`src/rtl/mux_tree_pipe.sv`:
```
// Pipelined N:1 multiplexer built as a binary tree of 2:1 levels.
// Each tree level is followed by a register stage. The stage carries the
// partially reduced data, the select bits that are still needed, an
// out-of-range flag and a valid bit. All stages advance together: they
// shift whenever the output register is empty or being drained.
module mux_tree_pipe #(
  parameter int WIDTH  = 8,
  parameter int NUM_IN = 8
) (
  input  logic                      clk,
  input  logic                      rst,
  input  logic                      in_valid,
  output logic                      in_ready,
  input  logic [$clog2(NUM_IN)-1:0] in_sel,
  input  logic [NUM_IN*WIDTH-1:0]   in_data,
  output logic                      out_valid,
  input  logic                      out_ready,
  output logic [WIDTH-1:0]          out_data,
  output logic                      out_err
);

  localparam int SEL_W      = $clog2(NUM_IN);
  localparam int PAD        = 2**SEL_W;
  // All stage data registers packed back to back: stage k holds PAD>>(k+1) entries.
  localparam int DATA_BITS  = WIDTH * (PAD - 1);
  // Stage k keeps SEL_W-k-1 select bits; the last stage keeps none.
  localparam int SEL_BITS   = (SEL_W * (SEL_W - 1)) / 2;
  localparam int SEL_BITS_S = (SEL_BITS > 0) ? SEL_BITS : 1;

  // Bit offset of stage k inside the packed data vector.
  function automatic int data_off(input int k);
    return WIDTH * (PAD - (PAD >> k));
  endfunction

  // Bit offset of stage k inside the packed select vector.
  function automatic int sel_off(input int k);
    return k * (SEL_W - 1) - (k * (k - 1)) / 2;
  endfunction

  logic                  w_adv;
  logic [PAD*WIDTH-1:0]  w_leaf;
  logic                  w_err_in;
  logic [DATA_BITS-1:0]  w_data_p;
  logic [SEL_BITS_S-1:0] w_sel_p;
  logic [SEL_W-1:0]      w_vld_p;
  logic [SEL_W-1:0]      w_err_p;

  // Global advance: the whole pipe shifts unless the output beat is blocked.
  assign w_adv    = !out_valid || out_ready;
  assign in_ready = w_adv;

  // Leaf vector: real channels in the low part, padded leaves read as zero.
  always_comb begin
    w_leaf = '0;
    w_leaf[NUM_IN*WIDTH-1:0] = in_data;
  end

  // A select that lands on a padded leaf is flagged; power-of-two trees have none.
  if (PAD == NUM_IN) begin : g_no_pad
    assign w_err_in = 1'b0;
  end else begin : g_pad
    localparam logic [SEL_W-1:0] NUM_IN_C = SEL_W'(NUM_IN);
    assign w_err_in = (in_sel >= NUM_IN_C);
  end

  if (SEL_BITS == 0) begin : g_no_sel
    assign w_sel_p = '0;
  end

  for (genvar k = 0; k < SEL_W; k++) begin : g_lvl
    localparam int NK = PAD >> (k + 1);
    localparam int SW = SEL_W - k;

    logic [2*NK*WIDTH-1:0] w_dsrc;
    logic [SW-1:0]         w_ssrc;
    logic                  w_vsrc;
    logic                  w_esrc;
    logic [NK*WIDTH-1:0]   w_pick;
    logic [NK*WIDTH-1:0]   r_data;
    logic                  r_vld;
    logic                  r_err;

    if (k == 0) begin : g_first
      assign w_dsrc = w_leaf;
      assign w_ssrc = in_sel;
      assign w_vsrc = in_valid;
      assign w_esrc = w_err_in;
    end else begin : g_next
      assign w_dsrc = w_data_p[data_off(k-1) +: 2*NK*WIDTH];
      assign w_ssrc = w_sel_p[sel_off(k-1) +: SW];
      assign w_vsrc = w_vld_p[k-1];
      assign w_esrc = w_err_p[k-1];
    end

    // Pair entries (2j, 2j+1); the lowest live select bit picks the odd one.
    for (genvar j = 0; j < NK; j++) begin : g_pair
      assign w_pick[j*WIDTH +: WIDTH] = w_ssrc[0] ? w_dsrc[(2*j+1)*WIDTH +: WIDTH]
                                                  : w_dsrc[(2*j)*WIDTH +: WIDTH];
    end

    // ---- stage k register: shift on advance, payload only for valid beats ----
    always_ff @(posedge clk) begin
      if (rst) begin
        r_vld  <= 1'b0;
        r_err  <= 1'b0;
        r_data <= '0;
      end else if (w_adv) begin
        r_vld <= w_vsrc;
        if (w_vsrc) begin
          r_data <= w_pick;
          r_err  <= w_esrc;
        end
      end
    end

    assign w_data_p[data_off(k) +: NK*WIDTH] = r_data;
    assign w_vld_p[k] = r_vld;
    assign w_err_p[k] = r_err;

    if (k < SEL_W - 1) begin : g_sel
      logic [SW-2:0] r_sel;

      // Carry the select bits that later levels still need alongside the beat.
      always_ff @(posedge clk) begin
        if (rst) begin
          r_sel <= '0;
        end else if (w_adv && w_vsrc) begin
          r_sel <= w_ssrc[SW-1:1];
        end
      end

      assign w_sel_p[sel_off(k) +: SW-1] = r_sel;
    end
  end

  // Last stage drives the outputs with no logic in between.
  assign out_valid = w_vld_p[SEL_W-1];
  assign out_err   = w_err_p[SEL_W-1];
  assign out_data  = w_data_p[DATA_BITS-1 -: WIDTH];

endmodule

```
`config.mk`:
```
export PLATFORM = asap7
export DESIGN_NAME = mux_tree_pipe
export DESIGN_NICKNAME = d
export VERILOG_FILES = /design/src/rtl/mux_tree_pipe.sv
export SDC_FILE = /design/constraint.sdc
export NUM_CORES = 1
export LEC_CHECK = 0
export BUFFER_PORTS_ARGS = -buffer_cell BUFx4_ASAP7_75t_R
export CAP_MARGIN = 30
export CORE_ASPECT_RATIO = 1.75
export CORE_MARGIN = 2
export CORE_UTILIZATION = 30
export CORNER = BC
export CTS_BUF_LIST = BUFx4_ASAP7_75t_R BUFx8_ASAP7_75t_R
export CTS_CLUSTER_DIAMETER = 5
export DETAILED_ROUTE_END_ITERATION = 16
export PLACE_DENSITY_LB_ADDON = 0.3
export SLEW_MARGIN = 10
export SYNTH_ARGS = -nofsm -noshare
export SYNTH_HDL_FRONTEND = slang
export SYNTH_SLANG_ARGS = --single-unit
```
`constraint.sdc`:
```
# times in ps, capacitances in fF
create_clock -name clk -period 200 [get_ports clk]
set_input_delay 60 -clock clk [delete_from_list [all_inputs] [get_ports clk]]
set_output_delay 60 -clock clk [all_outputs]
set_load 2 [all_outputs]
```
==> results of run 1 <==
==> stage by stage <==
step / instances / area (um^2) / setup slack (ps) / power (W) / hold WS, ps
floorplan: 382 / 48.1 / 42.8 / 0.000677 / 39.0
global placement: 565 / 58.2 / 21.4 / 0.000739 / 40.3
detailed placement: 565 / 58.2 / 20.7 / 0.000740 / 40.2
CTS: 582 / 60.0 / 0.966 / 0.00108 / 36.5
global route: 583 / 60.1 / 2.38 / 0.00111 / 35.1
finish: 583 / 60.1 / 7.66 / 0.00107 / 37.8
==> what timing repair did <==
| action | CTS | global route |
|---|---|---|
| cloned | 0 | 0 |
| endpoints found under the setup margin | 1 | 1 |
| setup buffers | 1 | 1 |
| endpoints found under the hold margin | 0 | 0 |
| gates resized for setup | 1 | 1 |
| pin swaps | 1 | 1 |
==> layer usage <==
metal  vias up  global-route usage, %  share of wire [%]
M7           -                      0                  0
M6           0                      0                  0
M5           0                   2.81                8.0
M4          57                   2.02                7.3
M3         138                   8.60                 50
M2        1630                   8.02                 35
M1        1424                      -                  -
==> area by class of cell <==
| class | count | share of cell area [%] |
|---|---|---|
| clock buffers | 13 | 2.45 |
| clock inverters | 3 | 0.364 |
| inverters | 77 | 5.70 |
| multi-input cells | 209 | 38.8 |
| flip-flops and latches | 62 | 30.1 |
| well taps | 122 | 5.92 |
| tie cells | 1 | 0.0728 |
| repair buffers | 96 | 16.6 |
==> report_power, final <==
part | switching, W | total, W | internal, W | leakage, nW
registers | 0.0000233 | 0.000524 | 0.000501 | 10.1
logic | 0.0000875 | 0.000199 | 0.000112 | 24.2
clock network | 0.000169 | 0.000351 | 0.000182 | 1.29
total | 0.000280 | 0.00107 | 0.000794 | 35.5
==> cell families after synthesis <==
logic type | after synthesis | synth area share [%]
AOI/OAI and AO/OA | 145 | 36.4
buffers and inverters | 110 | 13.9
and+or+nand+nor | 64 | 12.0
DFF | 62 | 37.6
other | 1 | 0.0910
==> path summary, 6_finish.rpt <==
kind	startpoint	endpoint	slack (ps)	cells past startpoint
setup / recovery	out_valid	in_ready	8	3
hold / removal	in_sel[2]	g_lvl[0].g_sel.r_sel[1]	38	2
setup reg to reg	out_valid	g_lvl[0].r_data[0]	37	4
hold reg to reg	g_lvl[0].r_data[0]	g_lvl[0].r_data[0]	41	1
==> flip-flops by register name (all words and copies together), names as in the netlist <==
name / count
g_lvl.r_vld: 2
out_valid: 1
out_data: 8
g_lvl.g_sel.r_sel: 3
g_lvl.r_data: 48
==> cells in the mapped netlist <==
cell / instances / area share, %
AND2x2: 1 / 0.18
AND3x2: 1 / 0.21
AND3x4: 1 / 0.42
AO21x1: 36 / 6.6
AO21x2: 14 / 3.0
AOI211x1: 32 / 12
AOI21x1: 1 / 0.24
BUFx2: 16 / 2.4
BUFx3: 6 / 1.1
BUFx4f: 2 / 0.49
BUFx6f: 9 / 2.7
DFFHQNx1: 62 / 38
INVx1: 75 / 6.8
INVx3: 2 / 0.30
NAND2x1: 35 / 6.4
NOR2x1: 24 / 4.4
NOR2x2: 1 / 0.30
OA211x2: 59 / 14
OA21x2: 2 / 0.42
OAI21x1: 1 / 0.24
OR3x1: 1 / 0.18
TIELOx1: 1 / 0.091
==> critical path, cell delays in order, from the launching register on <==
cell and delay, ps:
DFFHQNx2 51, NOR2x2 14, INVx3 7, BUFx4f 13
==> key figures, run 1 <==
Clock network
  – CTS buffer count: 9
  – Clock Path Buffers: 2
  – Root buf cell: BUFx4
  – H-tree level count: 3
  – Worst skew pair latency: 46 ps
  – Clock sinks: 62
  – Clock slew at reported path FFs: between 15 and 20 ps
  – Hold_buf cts: 0
  – CTS tree: done

Global route
  – First-pass GRT wire length: 1580 um
  – Total congestion overflow: 0
  – Total GRT Usage: under 10%
  – Vias in the first global route: ~3300
  – Largest net degree at the start of global routing: 34

Drt
  – M4 wire len: between 70 and 80 um
  – DR vias: 3249
  – M2 WL: about 350 um
  – Drt drc: 0
  – Drt first pass iters: 4
  – Antenna Nets Post-Route: 0
  – DR iter-0 viols: 74
  – Vias/cell: 5.57
  – Routed wire length: roughly 990 um
  – DR WL/cell: 1.70 um
  – Routed wl M3: between 400 and 500 um

Finish
  – Commonest non-fill, non-tap cell in the layout: BUFx4
  – Area Overhead vs Synth: 25.0%
  – NumNets Final: 527
  – Multi-input logic area: roughly 23 um^2
  – Most frequent cells in the layout: BUFx4 (90), INVx1 (75), DFFHQNx1 (61), OA211x2 (59), AO21x1 (36)
  – Share of cells above drive strength 1: approximately 42%
  – Final core utilization: between 30% and 40%
  – Register area: 18.1 um^2
  – Antenna diodes: 0
  – Fill count: 841

STA
  – Period utilisation layout: 96.2%
  – Crit path time final: slightly below 200 ps
  – Final Max Slew Viols: 0
  – Final setup viols: 0
  – Final Hold Viols: 0
  – Relative slew margins: 67.5%
  – RSZ-0062 raised after global routing: no
  – Slew @ Worst Pin: approximately 100 ps
  – Final Skew: around 3.4 ps
  – Post-route setup TNS: 0 ps
  – Peak Freq: approximately 5.2 GHz

Yosys
  – Register area share after synthesis: between 30% and 40%
  – Post-Syn Area per Cell: approximately 0.13 um^2
  – Cells after synthesis: between 300 and 400
  – Syn nets: roughly 450
  – Synth Register Bits: 62
  – Mapped Area: a little under 50 um^2
  – Synth unique cells: 22
  – Synth warn: 1

Power and ir drop
  – Static leakage: between 30 and 40 nW
  – Max VDD drop: approximately 3.7 mV
  – Power Density: roughly 18000 nW/um^2

Placement
  – Post-detail-place hpwl: approximately 810 um
  – Final GP Congestion: between 0.5 and 0.6
  – IO Port Bufs: 80

Floorplan
  – Core area: roughly 160 um^2
  – Num rows: 61
  – IO Pins: 82
  – Die Y: around 21 um
  – Die Area: about 280 um^2
  – Initial Util: roughly 31%
  – Die Wd: between 10 and 15 um

Flow run
  – Max-cap violations: 0

Setup path
  – Worst setup SP type: flop
  – CP endpoint kind: output port
  – Setup CP Type: reg -> out
  – CP Max Fanout: 4
  – Crit path DAT: 132 ps
  – CP required: around 140 ps

Status
  – Outcome: complete, no violations

Hold path
  – Hold Crit Class: in -> reg
Note: power is estimated with default switching activity, not from simulation.
==> inputs of run 2 (changes only) <==
ABC_AREA = 1   (was not set)
==> key figures, run 2 <==
Status
  – Outcome: complete, no violations (unchanged)

Yosys
  – Cells after synthesis: 513 (was 382)
  – Mapped Area: 57.5 um^2 (was 48.1 um^2)
  – Synth Register Bits: 62 (unchanged)
  – Area contributors post-synth: DFFHQNx1 (31%), OAI21x1 (19%), NOR2x1 (16%), NAND2x1 (16%), INVx1 (7.1%) (was DFFHQNx1 (38%), OA211x2 (14%), AOI211x1 (12%), INVx1 (6.8%), AO21x1 (6.6%))
  – Syn nets: 584 (was 453)
  – Area fraction of the dominant cell type after synthesis: 31.4% (was 37.6%)
  – Synth warn: 1 (unchanged)
  – Post-Syn Area per Cell: 0.112 um^2 (was 0.126 um^2)
  – Most numerous cell in the Yosys netlist: NOR2x1 (was INVx1)
  – Area leader, netlist: DFFHQNx1 (unchanged)
  – Main flop type after synthesis: DFFHQNx1 (unchanged)
  – Share of flip-flops with an asynchronous set or reset: 0% (unchanged)
  – Post-synth top cells: NOR2x1 (107), NAND2x1 (106), OAI21x1 (94), INVx1 (93), DFFHQNx1 (62) (was INVx1 (75), DFFHQNx1 (62), OA211x2 (59), AO21x1 (36), NAND2x1 (35))
  – Register area share after synthesis: 31.4% (was 37.6%)
  – Synth unique cells: 16 (was 22)

Global route
  – Total GRT Usage: 4.02% (was 4.36%)
  – Largest net degree at the start of global routing: 25 (was 34)
  – Vias in the first global route: 3711 (was 3256)
  – Total congestion overflow: 0 (unchanged)
  – First-pass GRT wire length: 1710 um (was 1580 um)

Power and ir drop
  – Combinational share of power: 28.3% (was 18.6%)
  – Flop pwr share: 44.5% (was 48.7%)
  – Power Density: 16300 nW/um^2 (was 17900 nW/um^2)
  – Internal power: 0.000795 W (was 0.000794 W)
  – Clk pwr share: 27.2% (was 32.7%)
  – Switching pwr: 0.000367 W (was 0.000280 W)
  – Max VDD drop: 3.58 mV (was 3.74 mV)
  – Switching Share: 31.6% (was 26.1%)
  – Static leakage: 41.6 nW (was 35.5 nW)

Setup path
  – CP endpoint kind: output port (unchanged)
  – Crit path DAT: 131 ps (was 132 ps)
  – CP Max Fanout: 3 (was 4)
  – Reg2reg end: g_lvl[1].r_data[5] (was g_lvl[0].r_data[0])
  – CP required: 140 ps (about the same)
  – Setup CP Type: reg -> out (unchanged)
  – FF-to-FF Start: out_valid (unchanged)
  – Worst setup SP type: flop (unchanged)
  – R2R depth: 6 (was 4)
  – Flop-to-flop setup slack: 45 ps (was 37 ps)

Floorplan
  – Num rows: 67 (was 61)
  – Initial Util: 30.7% (about the same)
  – IO Pins: 82 (unchanged)
  – Core area: 188 um^2 (was 157 um^2)
  – Die Y: 22.3 um (was 20.7 um)
  – Die Wd: 14.5 um (was 13.6 um)
  – Die Area: 323 um^2 (was 281 um^2)

Hold path
  – Worst hold start: rst (was in_sel[2])
  – Hold Crit Class: in -> reg (unchanged)
  – Hold depth: 2 (unchanged)
  – Endpoint of the worst hold path: g_lvl[0].r_vld (was g_lvl[0].g_sel.r_sel[1])

Finish
  – Share of cells above drive strength 1: 23.2% (was 42.1%)
  – Multi-input logic area: 31.8 um^2 (was 23.3 um^2)
  – Commonest non-fill, non-tap cell in the layout: NOR2x1 (was BUFx4)
  – Antenna diodes: 0 (unchanged)
  – Most frequent cells in the layout: NOR2x1 (107), NAND2x1 (106), OAI21x1 (94), INVx1 (93), BUFx4 (89) (was BUFx4 (90), INVx1 (75), DFFHQNx1 (61), OA211x2 (59), AO21x1 (36))
  – Max reg flops: 48 (unchanged)
  – Fin cells: 742 (was 583)
  – Most flops, register: g_lvl.r_data (unchanged)
  – NumNets Final: 675 (was 527)
  – Final core utilization: 37.9% (was 38.4%)
  – Area Overhead vs Synth: 23.7% (was 25.0%)
  – Fill count: 1008 (was 841)
  – Register area: 18.1 um^2 (about the same)

STA
  – Worst hold margin: 25.5 ps (was 37.8 ps)
  – Final Hold Viols: 0 (unchanged)
  – Final setup viols: 0 (unchanged)
  – Crit path time final: 191 ps (was 192 ps)
  – RSZ-0062 raised after global routing: no (unchanged)
  – Post-route setup TNS: 0 ps (unchanged)
  – Peak Freq: 5.23 GHz (was 5.20 GHz)
  – Period utilisation layout: 95.6% (was 96.2%)
  – Final Max Slew Viols: 0 (unchanged)
  – Final Skew: 2.44 ps (was 3.42 ps)
  – Relative slew margins: 78.3% (was 67.5%)
  – Slew @ Worst Pin: 69.4 ps (was 104 ps)

Clock network
  – H-tree level count: 3 (unchanged)
  – CTS buffer count: 9 (unchanged)
  – Clock Path Buffers: 2 (unchanged)
  – CTS tree: done (unchanged)
  – Clock sinks: 62 (unchanged)
  – Clock slew at reported path FFs: 15 ps (was 16 ps)
  – Root buf cell: BUFx4 (unchanged)
  – Worst skew pair latency: 46 ps (about the same)
  – Hold_buf cts: 0 (unchanged)

Drt
  – Drt drc: 0 (unchanged)
  – Drt first pass iters: 3 (was 4)
  – Vias/cell: 4.91 (was 5.57)
  – DR vias: 3644 (was 3249)
  – DR iter-0 viols: 30 (was 74)
  – Routed wire length: 1010 um (was 994 um)
  – DR WL/cell: 1.36 um (was 1.70 um)
  – Antenna Nets Post-Route: 0 (unchanged)

Placement
  – IO Port Bufs: 80 (unchanged)
  – Post-detail-place hpwl: 908 um (was 806 um)
  – Placed instance count: 724 (was 565)
  – Final GP Congestion: 0.518 (was 0.523)

Flow run
  – Max-cap violations: 0 (unchanged)
[run 2: cell types whose count changed in the layout (fill, tap and decap cells not counted), moves of 9 or more]
cell,before,now
NAND2x1,35,106
NOR2x2,1,10
AO21x2,14,0
NOR2x1,24,107
INVx1,75,93
OA211x2,59,0
OAI21x1,1,94
AOI211x1,32,0
AO21x1,36,0
[run 2: stage by stage]
step | total power [W] | setup WS, ps | instance area, um^2
after detailed placement | 0.000865 | 23.6 | 69.4
after floorplan | 0.000785 | 43.9 | 57.5
after global placement | 0.000862 | 23.6 | 69.4
after global routing | 0.00121 | 0.762 | 71.2
after CTS | 0.00118 | 1.30 | 71.1
final | 0.00116 | 8.77 | 71.2
[run 2: per-layer routing]
layer | global-route usage (%) | wire length (um) | vias to the layer above
M6 | 0 | 0 | 0
M1 | - | - | 1694
M4 | 1.93 | 77 | 47
M2 | 6.84 | 341 | 1801
M5 | 2.47 | 75 | 0
M3 | 8.36 | 517 | 102
M7 | 0 | 0 | -
[run 2: repair_timing]
action,4_1_cts,5_1_grt
setup endpoints to repair,1,1
setup buffers,2,1
resized for setup,0,1
[run 2: cell families (layout without fill, tap and decap cells)]
group	count (synthesis)	after routing	share of synthesized area (%)
other	1	1	0.0760
and+or+nand+nor	225	225	35.2
buffers and inverters	126	221	13.3
DFF	62	62	31.4
AOI/OAI and AO/OA	99	99	20.0
[run 2: worst max path at each step]
stage	start	to	cells past startpoint
2_1_floorplan	in_sel[0]	g_lvl[0].r_data[26]	5
3_3_place_gp	out_ready	in_ready	4
3_5_place_dp	out_ready	in_ready	4
4_1_cts	out_valid	out_valid	3
5_1_grt	out_valid	in_ready	3
6_report	out_valid	in_ready	3
[run 2: worst max-delay path, stage by stage, from the launching register on]
cell	delay, ps
DFFHQNx1	45
NOR2x1	14
INVx1	8
BUFx4	19
[run 2: power groups by stage]
| stage | combinational [W] | clock, W | sequential, W |
|---|---|---|---|
| 6_report | 0.000328 | 0.000316 | 0.000517 |
| 3_5_place_dp | 0.000332 | 0 | 0.000533 |
| 3_3_place_gp | 0.000330 | 0 | 0.000532 |
| 2_1_floorplan | 0.000254 | 0 | 0.000531 |
| 4_1_cts | 0.000333 | 0.000325 | 0.000518 |
| 5_1_grt | 0.000347 | 0.000340 | 0.000518 |
[run 2: layout make-up]
cell class                 count  share of cell area, %
sequential                    62                   25.4
clock inverter                 4                  0.389
clock buffer                  11                   1.68
tie                            1                 0.0615
timing repair buffer         108                   16.1
tap                          134                   5.49
inverter                      98                   6.21
multi-input combinational    324                   44.7
